`src/rtl/pln_pkg.sv`:
```
// Shared definitions for the PLN memory subsystem.
// Arbiter FSM encoding and default bus widths.
package pln_pkg;

  localparam logic [1:0] ST_IDLE    = 2'd0;
  localparam logic [1:0] ST_ISSUE   = 2'd1;
  localparam logic [1:0] ST_CAPTURE = 2'd2;

  localparam int PLN_ADDR_W = 16;
  localparam int PLN_DATA_W = 16;

endpackage

```
`src/rtl/pln_rr_pick2.sv`:
```
// Two-way request picker: round-robin on a tie,
// or port 1 first when fixed priority is selected.
module pln_rr_pick2 (
  input  logic [1:0] req_i,
  input  logic       last_i,
  input  logic       fixed_i,
  output logic [1:0] gnt_o,
  output logic       valid_o
);

  always_comb begin
    gnt_o = 2'b00;
    unique case (1'b1)
      (req_i == 2'b11):
        gnt_o = (fixed_i || !last_i) ? 2'b10 : 2'b01;
      (req_i == 2'b01): gnt_o = 2'b01;
      (req_i == 2'b10): gnt_o = 2'b10;
      default:          gnt_o = 2'b00;
    endcase
  end

  assign valid_o = |req_i;

endmodule

```
`src/rtl/pln_mem_arbiter.sv`:
```
// Two-port arbiter sharing one single-port synchronous RAM
// between instruction fetch (port 0) and data access (port 1).
module pln_mem_arbiter
  import pln_pkg::*;
#(
  parameter int ADDR_W     = PLN_ADDR_W,
  parameter int DATA_W     = PLN_DATA_W,
  parameter int FIXED_PRIO = 0
) (
  input  logic              clk,
  input  logic              rst,
  input  logic              p0_req,
  input  logic              p0_we,
  input  logic [ADDR_W-1:0] p0_addr,
  input  logic [DATA_W-1:0] p0_wdata,
  output logic              p0_gnt,
  output logic              p0_ack,
  output logic [DATA_W-1:0] p0_rdata,
  input  logic              p1_req,
  input  logic              p1_we,
  input  logic [ADDR_W-1:0] p1_addr,
  input  logic [DATA_W-1:0] p1_wdata,
  output logic              p1_gnt,
  output logic              p1_ack,
  output logic [DATA_W-1:0] p1_rdata,
  output logic              mem_en,
  output logic              mem_we,
  output logic [ADDR_W-1:0] mem_addr,
  output logic [DATA_W-1:0] mem_wdata,
  input  logic [DATA_W-1:0] mem_rdata,
  output logic              busy
);

  logic [1:0]        state_q, state_d;
  logic [1:0]        gnt_q, gnt_d;
  logic [1:0]        ack_q, ack_d;
  logic              win_q, win_d;
  logic              we_q, we_d;
  logic              last_q, last_d;
  logic              en_q, en_d;
  logic              mwe_q, mwe_d;
  logic [ADDR_W-1:0] addr_q, addr_d;
  logic [DATA_W-1:0] wdata_q, wdata_d;
  logic [DATA_W-1:0] rd0_q, rd0_d;
  logic [DATA_W-1:0] rd1_q, rd1_d;

  logic [1:0] pick;
  logic       pick_vld;
  logic       decide;

  pln_rr_pick2 u_pick (
    .req_i   ({p1_req, p0_req}),
    .last_i  (last_q),
    .fixed_i (FIXED_PRIO != 0),
    .gnt_o   (pick),
    .valid_o (pick_vld)
  );

  assign decide = (state_q == ST_IDLE) ||
                  (state_q == ST_CAPTURE);

  always_comb begin
    state_d = state_q;
    gnt_d   = 2'b00;
    ack_d   = 2'b00;
    win_d   = win_q;
    we_d    = we_q;
    last_d  = last_q;
    en_d    = 1'b0;
    mwe_d   = 1'b0;
    addr_d  = addr_q;
    wdata_d = wdata_q;
    rd0_d   = rd0_q;
    rd1_d   = rd1_q;

    if (state_q == ST_ISSUE)
      state_d = ST_CAPTURE;

    // RAM data is valid now; retire the access
    if (state_q == ST_CAPTURE) begin
      ack_d = win_q ? 2'b10 : 2'b01;
      if (!we_q) begin
        if (win_q) rd1_d = mem_rdata;
        else       rd0_d = mem_rdata;
      end
    end

    if (decide) begin
      if (pick_vld) begin
        state_d = ST_ISSUE;
        gnt_d   = pick;
        win_d   = pick[1];
        last_d  = pick[1];
        we_d    = pick[1] ? p1_we : p0_we;
        en_d    = 1'b1;
        mwe_d   = pick[1] ? p1_we : p0_we;
        addr_d  = pick[1] ? p1_addr : p0_addr;
        wdata_d = pick[1] ? p1_wdata : p0_wdata;
      end else begin
        state_d = ST_IDLE;
      end
    end
  end

  always_ff @(posedge clk or posedge rst) begin
    if (rst) begin
      state_q <= ST_IDLE;
      gnt_q   <= 2'b00;
      ack_q   <= 2'b00;
      win_q   <= 1'b0;
      we_q    <= 1'b0;
      last_q  <= 1'b1;
      en_q    <= 1'b0;
      mwe_q   <= 1'b0;
      addr_q  <= '0;
      wdata_q <= '0;
      rd0_q   <= '0;
      rd1_q   <= '0;
    end else begin
      state_q <= state_d;
      gnt_q   <= gnt_d;
      ack_q   <= ack_d;
      win_q   <= win_d;
      we_q    <= we_d;
      last_q  <= last_d;
      en_q    <= en_d;
      mwe_q   <= mwe_d;
      addr_q  <= addr_d;
      wdata_q <= wdata_d;
      rd0_q   <= rd0_d;
      rd1_q   <= rd1_d;
    end
  end

  assign p0_gnt    = gnt_q[0];
  assign p1_gnt    = gnt_q[1];
  assign p0_ack    = ack_q[0];
  assign p1_ack    = ack_q[1];
  assign p0_rdata  = rd0_q;
  assign p1_rdata  = rd1_q;
  assign mem_en    = en_q;
  assign mem_we    = mwe_q;
  assign mem_addr  = addr_q;
  assign mem_wdata = wdata_q;
  assign busy      = (state_q != ST_IDLE);

endmodule

```
`config.mk`:
```
export PLATFORM = ihp-sg13g2
export DESIGN_NAME = pln_mem_arbiter
export DESIGN_NICKNAME = d
export VERILOG_FILES = /design/src/rtl/pln_pkg.sv /design/src/rtl/pln_rr_pick2.sv /design/src/rtl/pln_mem_arbiter.sv
export SDC_FILE = /design/constraint.sdc
export NUM_CORES = 1
export LEC_CHECK = 0
export CORE_MARGIN = 22
export CORE_UTILIZATION = 55
export CTS_CLUSTER_DIAMETER = 200
export DETAILED_ROUTE_END_ITERATION = 12
export DONT_BUFFER_PORTS = 1
export HOLD_SLACK_MARGIN = 0.15
export PLACE_DENSITY = 0.74
export SETUP_SLACK_MARGIN = 0.5
export SYNTH_ARGS = -nofsm -noshare
export SYNTH_HDL_FRONTEND = slang
export SYNTH_SLANG_ARGS = --single-unit
```
`constraint.sdc`:
```
create_clock -name clk -period 5.3 [get_ports clk]
set_clock_uncertainty 0.2 [all_clocks]
set_input_delay 0.53 -clock clk [delete_from_list [all_inputs] [get_ports clk]]
set_output_delay 0.53 -clock clk [all_outputs]
set_load 0.01 [all_outputs]
```
`ihp-sg13g2_excerpts/config.mk`:
```
# Some lines of ihp-sg13g2/config.mk
# A value set with ?= is a default, which the design's own settings replace.
export DONT_USE_CELLS += \
sg13g2_lgcp_1 \
sg13g2_sighold \
sg13g2_slgcp_1 \
sg13g2_dfrbp_2
export MIN_ROUTING_LAYER    ?= Metal2
export MAX_ROUTING_LAYER    ?= Metal5
```
`ihp-sg13g2_excerpts/tech.lef`:
```
# Some lines of ihp-sg13g2/lef/sg13g2_tech.lef
LAYER Metal1
  TYPE ROUTING ;
  DIRECTION HORIZONTAL ;
  PITCH 0.42 ;
  WIDTH 0.16 ;
END Metal1
LAYER Metal2
  TYPE ROUTING ;
  DIRECTION VERTICAL ;
  PITCH 0.48 ;
  WIDTH 0.20 ;
END Metal2
LAYER Metal3
  TYPE ROUTING ;
  DIRECTION HORIZONTAL ;
  PITCH 0.42 ;
  WIDTH 0.20 ;
END Metal3
LAYER Metal4
  TYPE ROUTING ;
  DIRECTION VERTICAL ;
  PITCH 0.48 ;
  WIDTH 0.20 ;
END Metal4
LAYER Metal5
  TYPE ROUTING ;
  DIRECTION HORIZONTAL ;
  PITCH 0.42 ;
  WIDTH 0.20 ;
END Metal5
# Some lines of ihp-sg13g2/lef/sg13g2_stdcell.lef
SITE CoreSite
  CLASS CORE ;
  SIZE 0.48 BY 3.78 ;
END CoreSite
```
`ihp-sg13g2_excerpts/setRC.tcl`:
```
# Some lines of ihp-sg13g2/setRC.tcl
# Resistance in kohm and capacitance in pF, per um of wire. Final timing uses extracted values instead.
set_layer_rc -layer Metal2 -resistance 2.53519E-03 -capacitance 1.69121E-04
set_layer_rc -layer Metal3 -resistance 1.54329E-03 -capacitance 1.82832E-04
set_layer_rc -layer Metal4 -resistance 6.31424E-04 -capacitance 1.66454E-04
set_layer_rc -layer Metal5 -resistance 6.84051E-04 -capacitance 8.57431E-05
set_wire_rc -signal -resistance 2.07259E-03 -capacitance 1.73072E-04
set_wire_rc -clock -resistance 2.48603E-03 -capacitance 1.44812E-04
```
`ihp-sg13g2_excerpts/cells.lib`:
```
/* Parts of the Liberty data used for synthesis and timing (excerpt, values as in the source).
   Cells: for some kinds of gate, the type with the most total area after synthesis of run 1. Some
   cells of the worst setup path after synthesis of run 1 are included. Delay tables are given for
   some arcs of that path, cut to the rows and columns near its slews and loads. The other tables
   are samples, cut to their first index points. Other cells, attributes and tables are omitted. */
/* ihp-sg13g2/lib/sg13g2_stdcell_typ_1p20V_25C.lib */
library (sg13g2_stdcell_typ_1p20V_25C) {
  delay_model : table_lookup;
  capacitive_load_unit (1,pf);
  leakage_power_unit : "1pW";
  time_unit : "1ns";
  voltage_unit : "1V";
  input_threshold_pct_fall : 50;
  input_threshold_pct_rise : 50;
  nom_temperature : 25;
  nom_voltage : 1.2;
  output_threshold_pct_fall : 50;
  output_threshold_pct_rise : 50;
  slew_lower_threshold_pct_fall : 20;
  slew_lower_threshold_pct_rise : 20;
  slew_upper_threshold_pct_fall : 80;
  slew_upper_threshold_pct_rise : 80;
  operating_conditions (sg13g2_stdcell_typ_1p20V_25C) {
    process : 1;
    temperature : 25;
    voltage : 1.2;
  }
  lu_table_template (TIMING_DELAY_7x7ds1) {
    variable_1 : input_net_transition;
    variable_2 : total_output_net_capacitance;
  }
  power_lut_template (passive_POWER_7x1ds1) {
    variable_1 : input_transition_time;
  }
  cell (sg13g2_buf_1) {
    area : 7.2576;
    pin (X) {
      direction : "output";
      function : "A";
      timing () {
        related_pin : "A";
        timing_sense : positive_unate;
        timing_type : combinational;
        cell_rise (TIMING_DELAY_7x7ds1) {
          index_1 ("0.0186, 0.0966, 0.174");
          index_2 ("0.0234, 0.039, 0.0648");
          values ( \
            "0.115315, 0.158891, 0.230819", \
            "0.149228, 0.192875, 0.26469", \
            "0.170779, 0.214343, 0.286279" \
          );
        }
      }
    }
    pin (A) {
      direction : "input";
      capacitance : 0.00226339;
    }
  }
  cell (sg13g2_buf_2) {
    area : 9.072;
    pin (X) {
      direction : "output";
      function : "A";
      timing () {
        related_pin : "A";
        timing_sense : positive_unate;
        timing_type : combinational;
        cell_fall (TIMING_DELAY_7x7ds1) {
          index_1 ("0.0186, 0.0966");
          index_2 ("0.001, 0.0468");
          values ( \
            "0.0610477, 0.122568", \
            "0.0973287, 0.160149" \
          );
        }
      }
    }
    pin (A) {
      direction : "input";
      capacitance : 0.00261926;
    }
  }
  cell (sg13g2_dfrbpq_1) {
    area : 48.9888;
    cell_leakage_power : 510.516;
    pin (Q) {
      direction : "output";
      function : "IQ";
    }
    pin (CLK) {
      direction : "input";
      capacitance : 0.00276968;
      internal_power () {
        rise_power (passive_POWER_7x1ds1) {
          index_1 ("0.0186, 0.0966");
          values ( \
            "0.0110468, 0.0106605" \
          );
        }
      }
    }
    pin (D) {
      direction : "input";
      capacitance : 0.00141962;
    }
    pin (RESET_B) {
      direction : "input";
      capacitance : 0.00508666;
    }
    ff (IQ,IQN) {
      clear : "RESET_B'";
      clocked_on : "CLK";
      next_state : "D";
    }
  }
  cell (sg13g2_mux2_1) {
    area : 18.144;
    cell_leakage_power : 246.339;
    pin (X) {
      direction : "output";
      function : "(!S*A0)+(S*A1)";
    }
    pin (A0) {
      direction : "input";
      capacitance : 0.00278055;
    }
    pin (A1) {
      direction : "input";
      capacitance : 0.00288461;
    }
    pin (S) {
      direction : "input";
      capacitance : 0.00505031;
    }
  }
  cell (sg13g2_nand2_1) {
    area : 7.2576;
    pin (Y) {
      direction : "output";
      function : "!(A*B)";
      timing () {
        related_pin : "A";
        timing_sense : negative_unate;
        timing_type : combinational;
        cell_rise (TIMING_DELAY_7x7ds1) {
          index_1 ("0.0186, 0.0966, 0.174");
          index_2 ("0.001, 0.0234, 0.039");
          values ( \
            "0.022718, 0.0868603, 0.130096", \
            "0.0437056, 0.129513, 0.174291", \
            "0.0541793, 0.163308, 0.213434" \
          );
        }
      }
    }
    pin (A) {
      direction : "input";
      capacitance : 0.00288593;
    }
    pin (B) {
      direction : "input";
      capacitance : 0.00297812;
    }
  }
  cell (sg13g2_nand3_1) {
    area : 9.072;
    cell_leakage_power : 87.1848;
    pin (Y) {
      direction : "output";
      function : "!(A*B*C)";
      timing () {
        related_pin : "A";
        timing_sense : negative_unate;
        timing_type : combinational;
        cell_rise (TIMING_DELAY_7x7ds1) {
          index_1 ("0.0186, 0.0966, 0.174");
          index_2 ("0.001, 0.0234, 0.039");
          values ( \
            "0.0256186, 0.0893872, 0.132626", \
            "0.0492942, 0.132368, 0.176997", \
            "0.0610425, 0.166523, 0.216295" \
          );
        }
      }
      timing () {
        related_pin : "C";
        timing_sense : negative_unate;
        timing_type : combinational;
        cell_fall (TIMING_DELAY_7x7ds1) {
          index_1 ("0.0966, 0.174");
          index_2 ("0.001, 0.0234, 0.039");
          values ( \
            "0.0828929, 0.223763, 0.317191", \
            "0.099889, 0.250183, 0.344842" \
          );
        }
      }
    }
    pin (A) {
      direction : "input";
      capacitance : 0.00287977;
    }
    pin (B) {
      direction : "input";
      capacitance : 0.00300949;
    }
    pin (C) {
      direction : "input";
      capacitance : 0.00297917;
    }
  }
  cell (sg13g2_o21ai_1) {
    area : 9.072;
    cell_leakage_power : 126.64;
    pin (Y) {
      direction : "output";
      function : "!((A1+A2)*B1)";
    }
    pin (A1) {
      direction : "input";
      capacitance : 0.00337155;
    }
    pin (A2) {
      direction : "input";
      capacitance : 0.0033406;
    }
    pin (B1) {
      direction : "input";
      capacitance : 0.00320963;
    }
  }
}
```
# Cells and area after synthesis of run 1, for the excerpt's cell types
[synth_cell_usage]
columns = ["cell_type", "n", "total_area_um2"]
rows = [
  ["dfrbpq_1", 75, 3674.2],
  ["nand3_1", 84, 762.0],
  ["mux2_1", 32, 580.6],
  ["o21ai_1", 33, 299.4],
  ["buf_1", 18, 130.6],
  ["buf_2", 5, 45.4],
  ["nand2_1", 2, 14.5],
  ["types not in the excerpt (12)", 44, 453.4],
  ["total", 293, 5960.1],
]

# Slew, load and delay along the worst setup path after synthesis of run 1
# No wires, ideal clock.
[synth_path_start]
path_kind = "input -> register"
input_arrival_ns = 0.5300
[synth_path_arcs]
columns = ["cell_type", "pins", "edge_in_out", "in_slew_ns", "load_cap_pF", "arc_delay_ns"]
rows = [
  ["buf_2", "A -> X", "fall -> fall", 0.0000, 0.0237, 0.0827],
  ["nand2_1", "A -> Y", "fall -> rise", 0.0481, 0.0046, 0.0422],
  ["buf_1", "A -> X", "rise -> rise", 0.0365, 0.0297, 0.1407],
  ["buf_1", "A -> X", "rise -> rise", 0.1291, 0.0310, 0.1795],
  ["nand3_1", "C -> Y", "rise -> fall", 0.1348, 0.0028, 0.1033],
  ["nand3_1", "A -> Y", "fall -> rise", 0.0624, 0.0014, 0.0403],
]
[synth_path_end]
arrival_ns = 1.1187
required_time_ns = 4.9796
setup_slack_ns = 3.8609

==> flow_summary_export.csv, run 1 <==
group,metric,value,unit
outcome,status,"finished with violations",
outcome,violations,"fanout limit",
timing,worstMarginPinSlew,0.325,ns
die,die_y,148,um
route,drcViolationCount,0,
pwr,power_leakage,0.246,uW
route,drt-wirelength-per-cell,37.1,um
critical_path,end_kind,"flop",
grt,grt_max_degree,17,
worst_hold_path,hold_depth,2,
clock_tree,clockBufferDepth,2,
critical_path,crit-reg2reg-launch,"state_q[0]$_DFFE_PP0P_",
critical_path,critPathLaunchType,"flop",
critical_path,path_delay_family,"buffers and inverters",
timing,period_minus_slack,2.07,ns
critical_path,worst_r2r_path_depth,8,
critical_path,reg2reg_slack,3.23,ns
route,routed_via_density,6.65,
final_layout,syn_to_final_growth,31.8,%
placed_design,dp.cells,309,
synth,synthesis.area,5960,um2
clock_tree,clk_latency,0.33,ns
timing,drv_fanout,1,
timing,rsz0062_at_grt,"false",
synth,synthDominantCellAreaShare,61.6,%
clock_tree,cts.htree.levels,4,
final_layout,final_nets,500,
pwr,power_frac_seq,58.6,%
worst_hold_path,hold_path_class,"reg2reg",
route,vias,2775,
die,core_area,10600,um2
placed_design,post_dp_cell_area,6030,um2
grt,grt_pass1_wl,22800,um
grt,antenna_found_initial,0,
pwr,p_comb_share,24.8,%
die,num_rows,27,
die,die_area,21900,um2
critical_path,critPathMaxStageDelay,0.37,ns
timing,hold_violations,0,
clock_tree,tritoncts,"done",
pwr,switching_share,24.6,%
critical_path,cp.arrival,2.08,ns
critical_path,crit_type,"reg2reg",
grt,use_metal3,15.4,%
route,drtAntennaViolNets,0,
clock_tree,clock_sinks,75,
timing,setup_viol,0,
synth,ys_seq_area_share,61.6,%
synth,synth_top_area_cell,"dfrbpq_1",
pwr,powerDensity,290,nW/um2
clock_tree,cts-root-buf,"buf_4",
placed_design,hpwl,11100,um
timing,max_freq,483,MHz
grt,top_usage_layer,"Metal2",
timing,slew_headroom,87.0,%
timing,final.setup.tns,0,ns
route,routed_wl,15500,um
job,maxCapViolations,0,
clock_tree,clk_pin_slew_worst_paths,0.03,ns
die,io_pins,157,
critical_path,path_common_cell,"buf_1",
synth,synthCells,293,
critical_path,crit_chain,"nor2b_1 > buf_1 > buf_1 > buf_1 > buf_1 > nand3_1 > nand3_1 > dlygate4sd3_1",
die,start_util,56.3,%
synth,avgSynthCellArea,20.3,um2
route,dr.pass1.iters,4,
final_layout,drive_gt1_share,4.80,%
pwr,power,2280,uW
final_layout,fin_area,7860,um2
synth,ys_ff_latch,75,
grt,use_metal2,24.0,%
critical_path,crit_path_top_delay_cell,"dlygate4sd3_1",
critical_path,r2r-end,"mem_addr[0]$_DFFE_PP0P_",
final_layout,finalNonFillerCells,417,
route,dr.first_iter.drc_count,195,
placed_design,io_buffers,0,
pwr,internal_power,1720,uW
clock_tree,cts_setup_buffers,0,
grt,gr-usage-metal4,0.660,%
synth,synth_area_leaders,"dfrbpq_1, nand3_1, mux2_1",
pwr,vdd.ir_drop.worst,2.88,mV
synth,synth_warnings,1,
clock_tree,cts_resized,0,
pwr,power_frac_clock,16.5,%
worst_hold_path,worstHoldEndpoint,"mem_addr[9]$_DFFE_PP0P_",
final_layout,antenna_cells,0,
grt,grt_pass1_vias,2844,
synth,synth_cell_types,19,
die,taps,0,
critical_path,crit_path_max_fanout,8,
pwr,switching_power,560,uW
final_layout,n_fill_cell,408,
worst_hold_path,min_from,"mem_addr[9]$_DFFE_PP0P_",
die,die_x,148,um
grt,overflow,0,
placed_design,routabilityCongestion,0.591,
synth,synthesis.nets,379,
critical_path,crit_required,5.31,ns
clock_tree,numCtsBuffers,17,
timing,maxSlewViolCount,0,
critical_path,critPathBufInv,5,
grt,grtUsageTotal,9.73,%
timing,fin_crit_sh,39.1,%
==> Yosys cell counts <==
cell and n:
nand2b_1 1, or2_1 2, nand3_1 84, a22oi_1 5, nor2_1 3, buf_2 5
and2_1 7, o21ai_1 33, nor3_2 2, mux2_1 32, dfrbpq_1 75, nand2_1 2
a221oi_1 5, nand2b_2 1, inv_1 10, nor2b_1 3, buf_8 2, a21o_1 3
buf_1 18
==> metal layers <==
layer / wire length, um / share of wire, % / vias up
Metal4: 655 / 4.2 / 0
Metal5: 0 / 0 / -
Metal2: 7730 / 50 / 1324
Metal3: 7090 / 46 / 92
Metal1: - / - / 1359
==> timing repair <==
action | CTS | global route
hold buffers | 86 | 0
setup endpoints to repair | 0 | 0
endpoints found under the hold margin | 69 | 0
==> worst max path at each step <==
stage	end	from	slack [ns]	cells after the start
floorplan	ack_q[0]$_DFF_PP0_	rst	3.06	1
global placement	mem_addr[3]$_DFFE_PP0P_	p0_req	3.38	7
detailed placement	mem_addr[3]$_DFFE_PP0P_	p0_req	3.31	7
CTS	mem_addr[3]$_DFFE_PP0P_	state_q[0]$_DFFE_PP0P_	3.27	8
global route	mem_wdata[12]$_DFFE_PP0P_	state_q[0]$_DFFE_PP0P_	3.10	8
finish	mem_addr[0]$_DFFE_PP0P_	state_q[0]$_DFFE_PP0P_	3.23	8
==> flip-flops by register name, indices dropped and copies added (netlist names) <==
signal     cells
mem_addr      16
mem_wdata     16
p0_rdata      16
p1_rdata      16
ack_q          2
gnt_q          2
state_q        2
last_q         1
mem_en         1
mem_we         1
we_q           1
win_q          1
==> cells by family (layout without fill, tap and decap cells) <==
family,Yosys count,in the layout,synth area share (%)
buf+inv,35,159,4.66
simple gates,105,105,16.2
flops,75,75,61.6
mux,32,32,9.74
compound gates,46,46,7.79
==> power groups by stage <==
| stage | logic, uW | registers (uW) | clock network [uW] |
|---|---|---|---|
| 3_3_place_gp | 340 | 1340 | 0 |
| 2_1_floorplan | 294 | 1270 | 0 |
| 6_report | 566 | 1340 | 376 |
| 4_1_cts | 545 | 1340 | 382 |
| 5_1_grt | 612 | 1360 | 401 |
| 3_5_place_dp | 355 | 1350 | 0 |
==> worst register-to-register path, delay by kind of cell (launching register included) <==
kind | cells | stage delay, ns
buffers and inverters | 5 | 1.10
flip-flops | 1 | 0.21
AND/OR/NAND/NOR | 3 | 0.45
==> stage by stage <==
step                utilization [%]  setup slack, ns  hold WS (ns)
floorplan                         -             3.06        0.0673
CTS                            74.3             3.27         0.153
detailed placement             57.0             3.31         0.104
finish                         74.3             3.23         0.137
global route                   74.3             3.10         0.169
global placement               57.0             3.38         0.105
==> final cells by class <==
cell class,instances,area (um2),share of cell area [%]
timing repair buffer,127,1700,21.7
inverter,10,54.4,0.693
clock buffer,17,392,4.99
sequential,75,3670,46.8
clock inverter,5,27.2,0.346
multi-input combinational,183,2010,25.6
==> cell usage in the layout, fill, tap and decap left out, drive strengths merged <==
cell and n:
nand2 2, nand2b 2, a21o 3, inv 15, and2 7, dfrbpq 75, or2 2, a221oi 5
dlygate4sd3 86, mux2 32, buf 58, nor3 2, nand3 84, o21ai 33, nor2b 3, a22oi 5
nor2 3
Note: power is estimated with default switching activity, not from simulation.
==> run 2, diff against run 1 <==
Settings changed: PLACE_DENSITY 0.74 to 0.77.
Clock period 5.3 ns to 1.7 ns, I/O delays scaled along.
==> flow_summary_export.csv, run 2 (synthesis results as in run 1) <==
group,metric,value,unit
grt,grt_max_degree,17,
timing,slew_headroom,90.6,%
outcome,violations,"hold timing, fanout limit",
clock_tree,cts-root-buf,"buf_4",
job,maxCapViolations,0,
die,num_rows,27,
final_layout,n_fill_cell,339,
clock_tree,cts.htree.levels,4,
pwr,power_leakage,0.228,uW
pwr,vdd.ir_drop.worst,11.0,mV
critical_path,crit_path_max_fanout,8,
critical_path,crit_type,"reg2reg",
route,drcViolationCount,0,
timing,setup_viol,0,
placed_design,routabilityCongestion,0.602,
die,core_area,10600,um2
grt,grt_pass1_vias,3108,
grt,antenna_found_initial,0,
critical_path,cp-startpoint,"last_q$_DFFE_PP1P_",
route,dr.pass1.iters,4,
die,die_x,148,um
timing,rsz0062_at_grt,"true",
timing,hold_violations,14,
timing,drv_fanout,1,
critical_path,r2r-end,"we_q$_DFFE_PP0P_",
die,io_pins,157,
clock_tree,tritoncts,"done",
timing,holdWs,-0.0820,ns
placed_design,io_buffers,0,
die,die_area,21900,um2
critical_path,crit_required,1.71,ns
final_layout,final-seq-area,3680,um2
critical_path,crit-reg2reg-launch,"last_q$_DFFE_PP1P_",
final_layout,drive_gt1_share,9.76,%
pwr,powerDensity,823,nW/um2
worst_hold_path,hold_path_class,"in2reg",
critical_path,cp-endpoint,"we_q$_DFFE_PP0P_",
final_layout,antenna_cells,0,
die,die_y,148,um
clock_tree,clk_latency,0.33,ns
critical_path,worst_r2r_path_depth,5,
outcome,status,"finished with violations",
grt,grtUsageTotal,11.0,%
clock_tree,numCtsBuffers,17,
final_layout,final_common_cell,"dlygate4sd3_1",
final_layout,multi_input_area,2020,um2
route,drtAntennaViolNets,0,
die,taps,0,
timing,worstMarginPinSlew,0.236,ns
grt,overflow,0,
timing,max_freq,847,MHz
timing,fin_crit_sh,69.4,%
route,dr.first_iter.drc_count,200,
timing,maxSlewViolCount,0,
placed_design,hpwl,11300,um
route,vias,3014,
die,start_util,56.3,%
route,routed_wl,17700,um
clock_tree,clock_sinks,75,
clock_tree,clk_pin_slew_worst_paths,0.03,ns
critical_path,reg2reg_slack,0.52,ns
critical_path,critPathLaunchType,"flop",
timing,final.setup.tns,0,ns
route,routed_via_density,6.68,
final_layout,final_cell_mix,"dlygate4sd3_1, nand3_1, dfrbpq_1",
final_layout,syn_to_final_growth,41.6,%
final_layout,final_nets,534,
critical_path,cp.arrival,1.19,ns
clock_tree,clockBufferDepth,2,
route,drt-wirelength-per-cell,39.3,um
grt,grt_pass1_wl,25300,um
critical_path,end_kind,"flop",
timing,period_minus_slack,1.18,ns
[run 2: cell types whose count changed in the layout (fill, tap and decap cells not counted), moves of 2 or more]
| cell | before | now |
|---|---|---|
| dlygate4sd3_1 | 86 | 101 |
| buf_2 | 0 | 8 |
| buf_4 | 1 | 7 |
| buf_8 | 16 | 21 |
| buf_1 | 41 | 39 |
[run 2: area by class of cell]
| cell class | count | share of cell area [%] |
|---|---|---|
| inverter | 10 | 0.709 |
| multi-input combinational | 183 | 23.9 |
| sequential | 75 | 43.6 |
| timing repair buffer | 161 | 26.9 |
| clock inverter | 5 | 0.322 |
| clock buffer | 17 | 4.64 |
[run 2: report_power, final]
| group | total [uW] | switching (uW) | internal, uW |
|---|---|---|---|
| combinational | 1560 | 695 | 861 |
| sequential | 4190 | 633 | 3560 |
| clock | 1200 | 479 | 717 |
| total | 6950 | 1810 | 5140 |
[run 2: per-stage QoR]
| stage | setup slack, ns | power [uW] | instance area [um2] | utilization [%] | cells |
|---|---|---|---|---|---|
| after floorplan | 0.527 | 4870 | 5970 | - | 293 |
| after global placement | 0.404 | 5300 | 6150 | 58.2 | 317 |
| after detailed placement | 0.388 | 5360 | 6150 | 58.2 | 317 |
| after CTS | 0.501 | 6770 | 8310 | 78.6 | 447 |
| after global routing | 0.479 | 7210 | 8440 | 79.8 | 451 |
| final | 0.520 | 6950 | 8440 | 79.8 | 451 |
[run 2: per-layer routing]
layer   GRT usage [%]  part of all wire [%]  wire [um]
Metal4           1.13                   5.1        904
Metal3           17.3                    45       7940
Metal2           26.7                    50       8900
Metal5              0                     0          0
[run 2: worst min path at each step]
stage,startpoint,to,cells past startpoint
floorplan,win_q$_DFFE_PP0P_,ack_q[0]$_DFF_PP0_,1
global placement,p1_we,mem_we$_DFF_PP0_,2
detailed placement,p1_we,mem_we$_DFF_PP0_,2
CTS,p0_req,mem_addr[11]$_DFFE_PP0P_,3
global route,p1_req,mem_wdata[1]$_DFFE_PP0P_,3
finish,p1_req,mem_wdata[1]$_DFFE_PP0P_,3
[run 2: repair_timing]
| action | CTS | global route |
|---|---|---|
| gates resized for setup | 3 | 17 |
| hold buffers | 101 | 1 |
| setup endpoints to repair | 33 | 42 |
| setup buffers | 7 | 3 |
| pin swaps | 3 | 3 |
| hold endpoints to repair | 125 | 35 |
[run 2: worst max-delay path, cell delays in order, from the launching register on]
cell and delay [ns]:
dfrbpq_1 0.21, nand2_2 0.11, buf_1 0.20, buf_1 0.15, nand3_1 0.13, nand3_1 0.07
==> run 3, diff against run 2 <==
Settings changed: PLACE_DENSITY 0.77 to 0.74.
Clock period 1.7 ns to 1.2 ns, I/O delays scaled along.
==> flow_summary_export.csv, run 3 (synthesis results as in run 1) <==
group,metric,value,unit
timing,setup_viol,0,
critical_path,crit_path_top_delay_cell,"dfrbpq_2",
clock_tree,clock_sinks,75,
final_layout,final_common_cell,"nand3_1",
timing,holdWs,-0.160,ns
die,io_pins,157,
timing,rsz0062_at_grt,"true",
critical_path,crit_required,1.20,ns
die,start_util,56.3,%
timing,worstMarginPinSlew,0.222,ns
pwr,powerDensity,1210,nW/um2
route,drtAntennaViolNets,0,
route,routed_via_density,7.04,
route,routed_wl,18300,um
clock_tree,cts-root-buf,"buf_4",
final_layout,drive_gt1_share,33.0,%
grt,antenna_found_initial,0,
critical_path,reg2reg_slack,0.04,ns
die,taps,0,
placed_design,place_ws,0.0410,ns
clock_tree,clockBufferDepth,2,
final_layout,final_nets,525,
grt,grt_pass1_wl,24500,um
die,die_x,148,um
clock_tree,clk_pin_slew_worst_paths,0.03,ns
critical_path,cp.arrival,1.16,ns
die,num_rows,27,
final_layout,finalNonFillerCells,442,
critical_path,critPathLaunchType,"flop",
final_layout,antenna_cells,0,
die,core_area,10600,um2
pwr,power_leakage,0.222,uW
final_layout,n_fill_cell,305,
critical_path,crit_type,"reg2reg",
timing,drv_fanout,1,
route,metal3_length,7330,um
route,metal2_length,9200,um
placed_design,dp.cells,324,
timing,maxSlewViolCount,0,
timing,period_minus_slack,1.16,ns
die,die_y,148,um
critical_path,path_common_cell,"buf_8",
timing,final.setup.tns,0,ns
placed_design,hpwl,10600,um
route,drt-wirelength-per-cell,41.3,um
outcome,status,"finished with violations",
timing,hold_violations,16,
critical_path,crit_chain,"buf_8 > buf_8 > nor2b_2 > buf_8 > buf_16 > nand3_1 > nand3_1",
route,dr.first_iter.drc_count,314,
pwr,vdd.ir_drop.worst,18.2,mV
route,dr_wl_metal4,1730,um
clock_tree,numCtsBuffers,17,
timing,max_freq,860,MHz
grt,overflow,0,
grt,grt_max_degree,17,
clock_tree,tritoncts,"done",
placed_design,io_buffers,0,
clock_tree,cts.htree.levels,4,
critical_path,critPathMaxStageDelay,0.19,ns
critical_path,end_kind,"flop",
final_layout,syn_to_final_growth,48.0,%
route,drcViolationCount,0,
placed_design,routabilityCongestion,0.579,
route,dr.pass1.iters,4,
outcome,violations,"hold timing, fanout limit",
timing,timing.final.ws_setup,0.0374,ns
clock_tree,clk_latency,0.33,ns
job,maxCapViolations,0,
timing,fin_crit_sh,96.9,%
final_layout,final_cell_mix,"nand3_1, dlygate4sd3_1, dfrbpq_2",
die,die_area,21900,um2
route,vias,3111,
critical_path,crit_path_max_fanout,7,
worst_hold_path,hold_path_class,"in2reg",
timing,slew_headroom,91.1,%
grt,grtUsageTotal,10.5,%
grt,grt_pass1_vias,3067,
run 3: cell count changes in the layout (fill, tap and decap cells not counted), moves of 5 or more:
cell / previous run / this run
buf_1: 39 / 29
dfrbpq_2: 1 / 72
buf_8: 21 / 36
dlygate4sd3_1: 101 / 78
buf_16: 1 / 8
buf_2: 8 / 13
dfrbpq_1: 74 / 3
run 3: path summary, 6_finish.rpt:
| check | start | endpoint | cells after the start |
|---|---|---|---|
| worst max-delay path | state_q[0]$_DFFE_PP0P_ | mem_wdata[9]$_DFFE_PP0P_ | 7 |
| worst min-delay path | p1_req | mem_addr[12]$_DFFE_PP0P_ | 3 |
| worst max register to register | state_q[0]$_DFFE_PP0P_ | mem_wdata[9]$_DFFE_PP0P_ | 7 |
| worst min register to register | state_q[0]$_DFFE_PP0P_ | state_q[1]$_DFFE_PP0P_ | 1 |
| max in group asynchronous | rst | mem_wdata[11]$_DFFE_PP0P_ | 4 |
| min in group asynchronous | rst | p0_rdata[5]$_DFFE_PP0P_ | 2 |
run 3: power by group:
group | internal [uW] | switching [uW]
clock network | 1020 | 654
registers | 5260 | 879
logic | 1680 | 1150
run 3: routing by layer:
metal	track usage [%]	part of all wire, %
Metal3	14.9	40
Metal4	1.45	9.5
Metal5	0	0
Metal2	27.7	50
run 3: layout make-up:
| type | count | area, um2 | share of cell area [%] |
|---|---|---|---|
| Clock inverter | 5 | 27.2 | 0.309 |
| Clock buffer | 17 | 392 | 4.44 |
| Inverter | 10 | 68.9 | 0.782 |
| Sequential cell | 75 | 3800 | 43.1 |
| Timing Repair Buffer | 152 | 2490 | 28.3 |
| Multi-Input combinational cell | 183 | 2030 | 23.1 |
run 3: metrics by stage:
step / power, uW / instance area (um2) / utilization (%)
final: 10600 / 8820 / 83.4
after detailed placement: 7600 / 6240 / 58.9
after CTS: 10100 / 8520 / 80.5
after global routing: 11000 / 8820 / 83.4
after global placement: 7510 / 6230 / 58.9
after floorplan: 7000 / 6080 / -
run 3: critical path: cells and delay by family, from the launching register on:
| family | cells | cell delay [ns] |
|---|---|---|
| AND/OR/NAND/NOR | 3 | 0.28 |
| flip-flops | 1 | 0.19 |
| buffers and inverters | 4 | 0.35 |
run 3: what timing repair did:
| action | in CTS | in global routing |
|---|---|---|
| setup buffers | 14 | 4 |
| setup endpoints to repair | 144 | 219 |
| hold buffers | 78 | 1 |
| pin swaps | 18 | 55 |
| resized for setup | 127 | 21 |
| hold endpoints to repair | 149 | 148 |
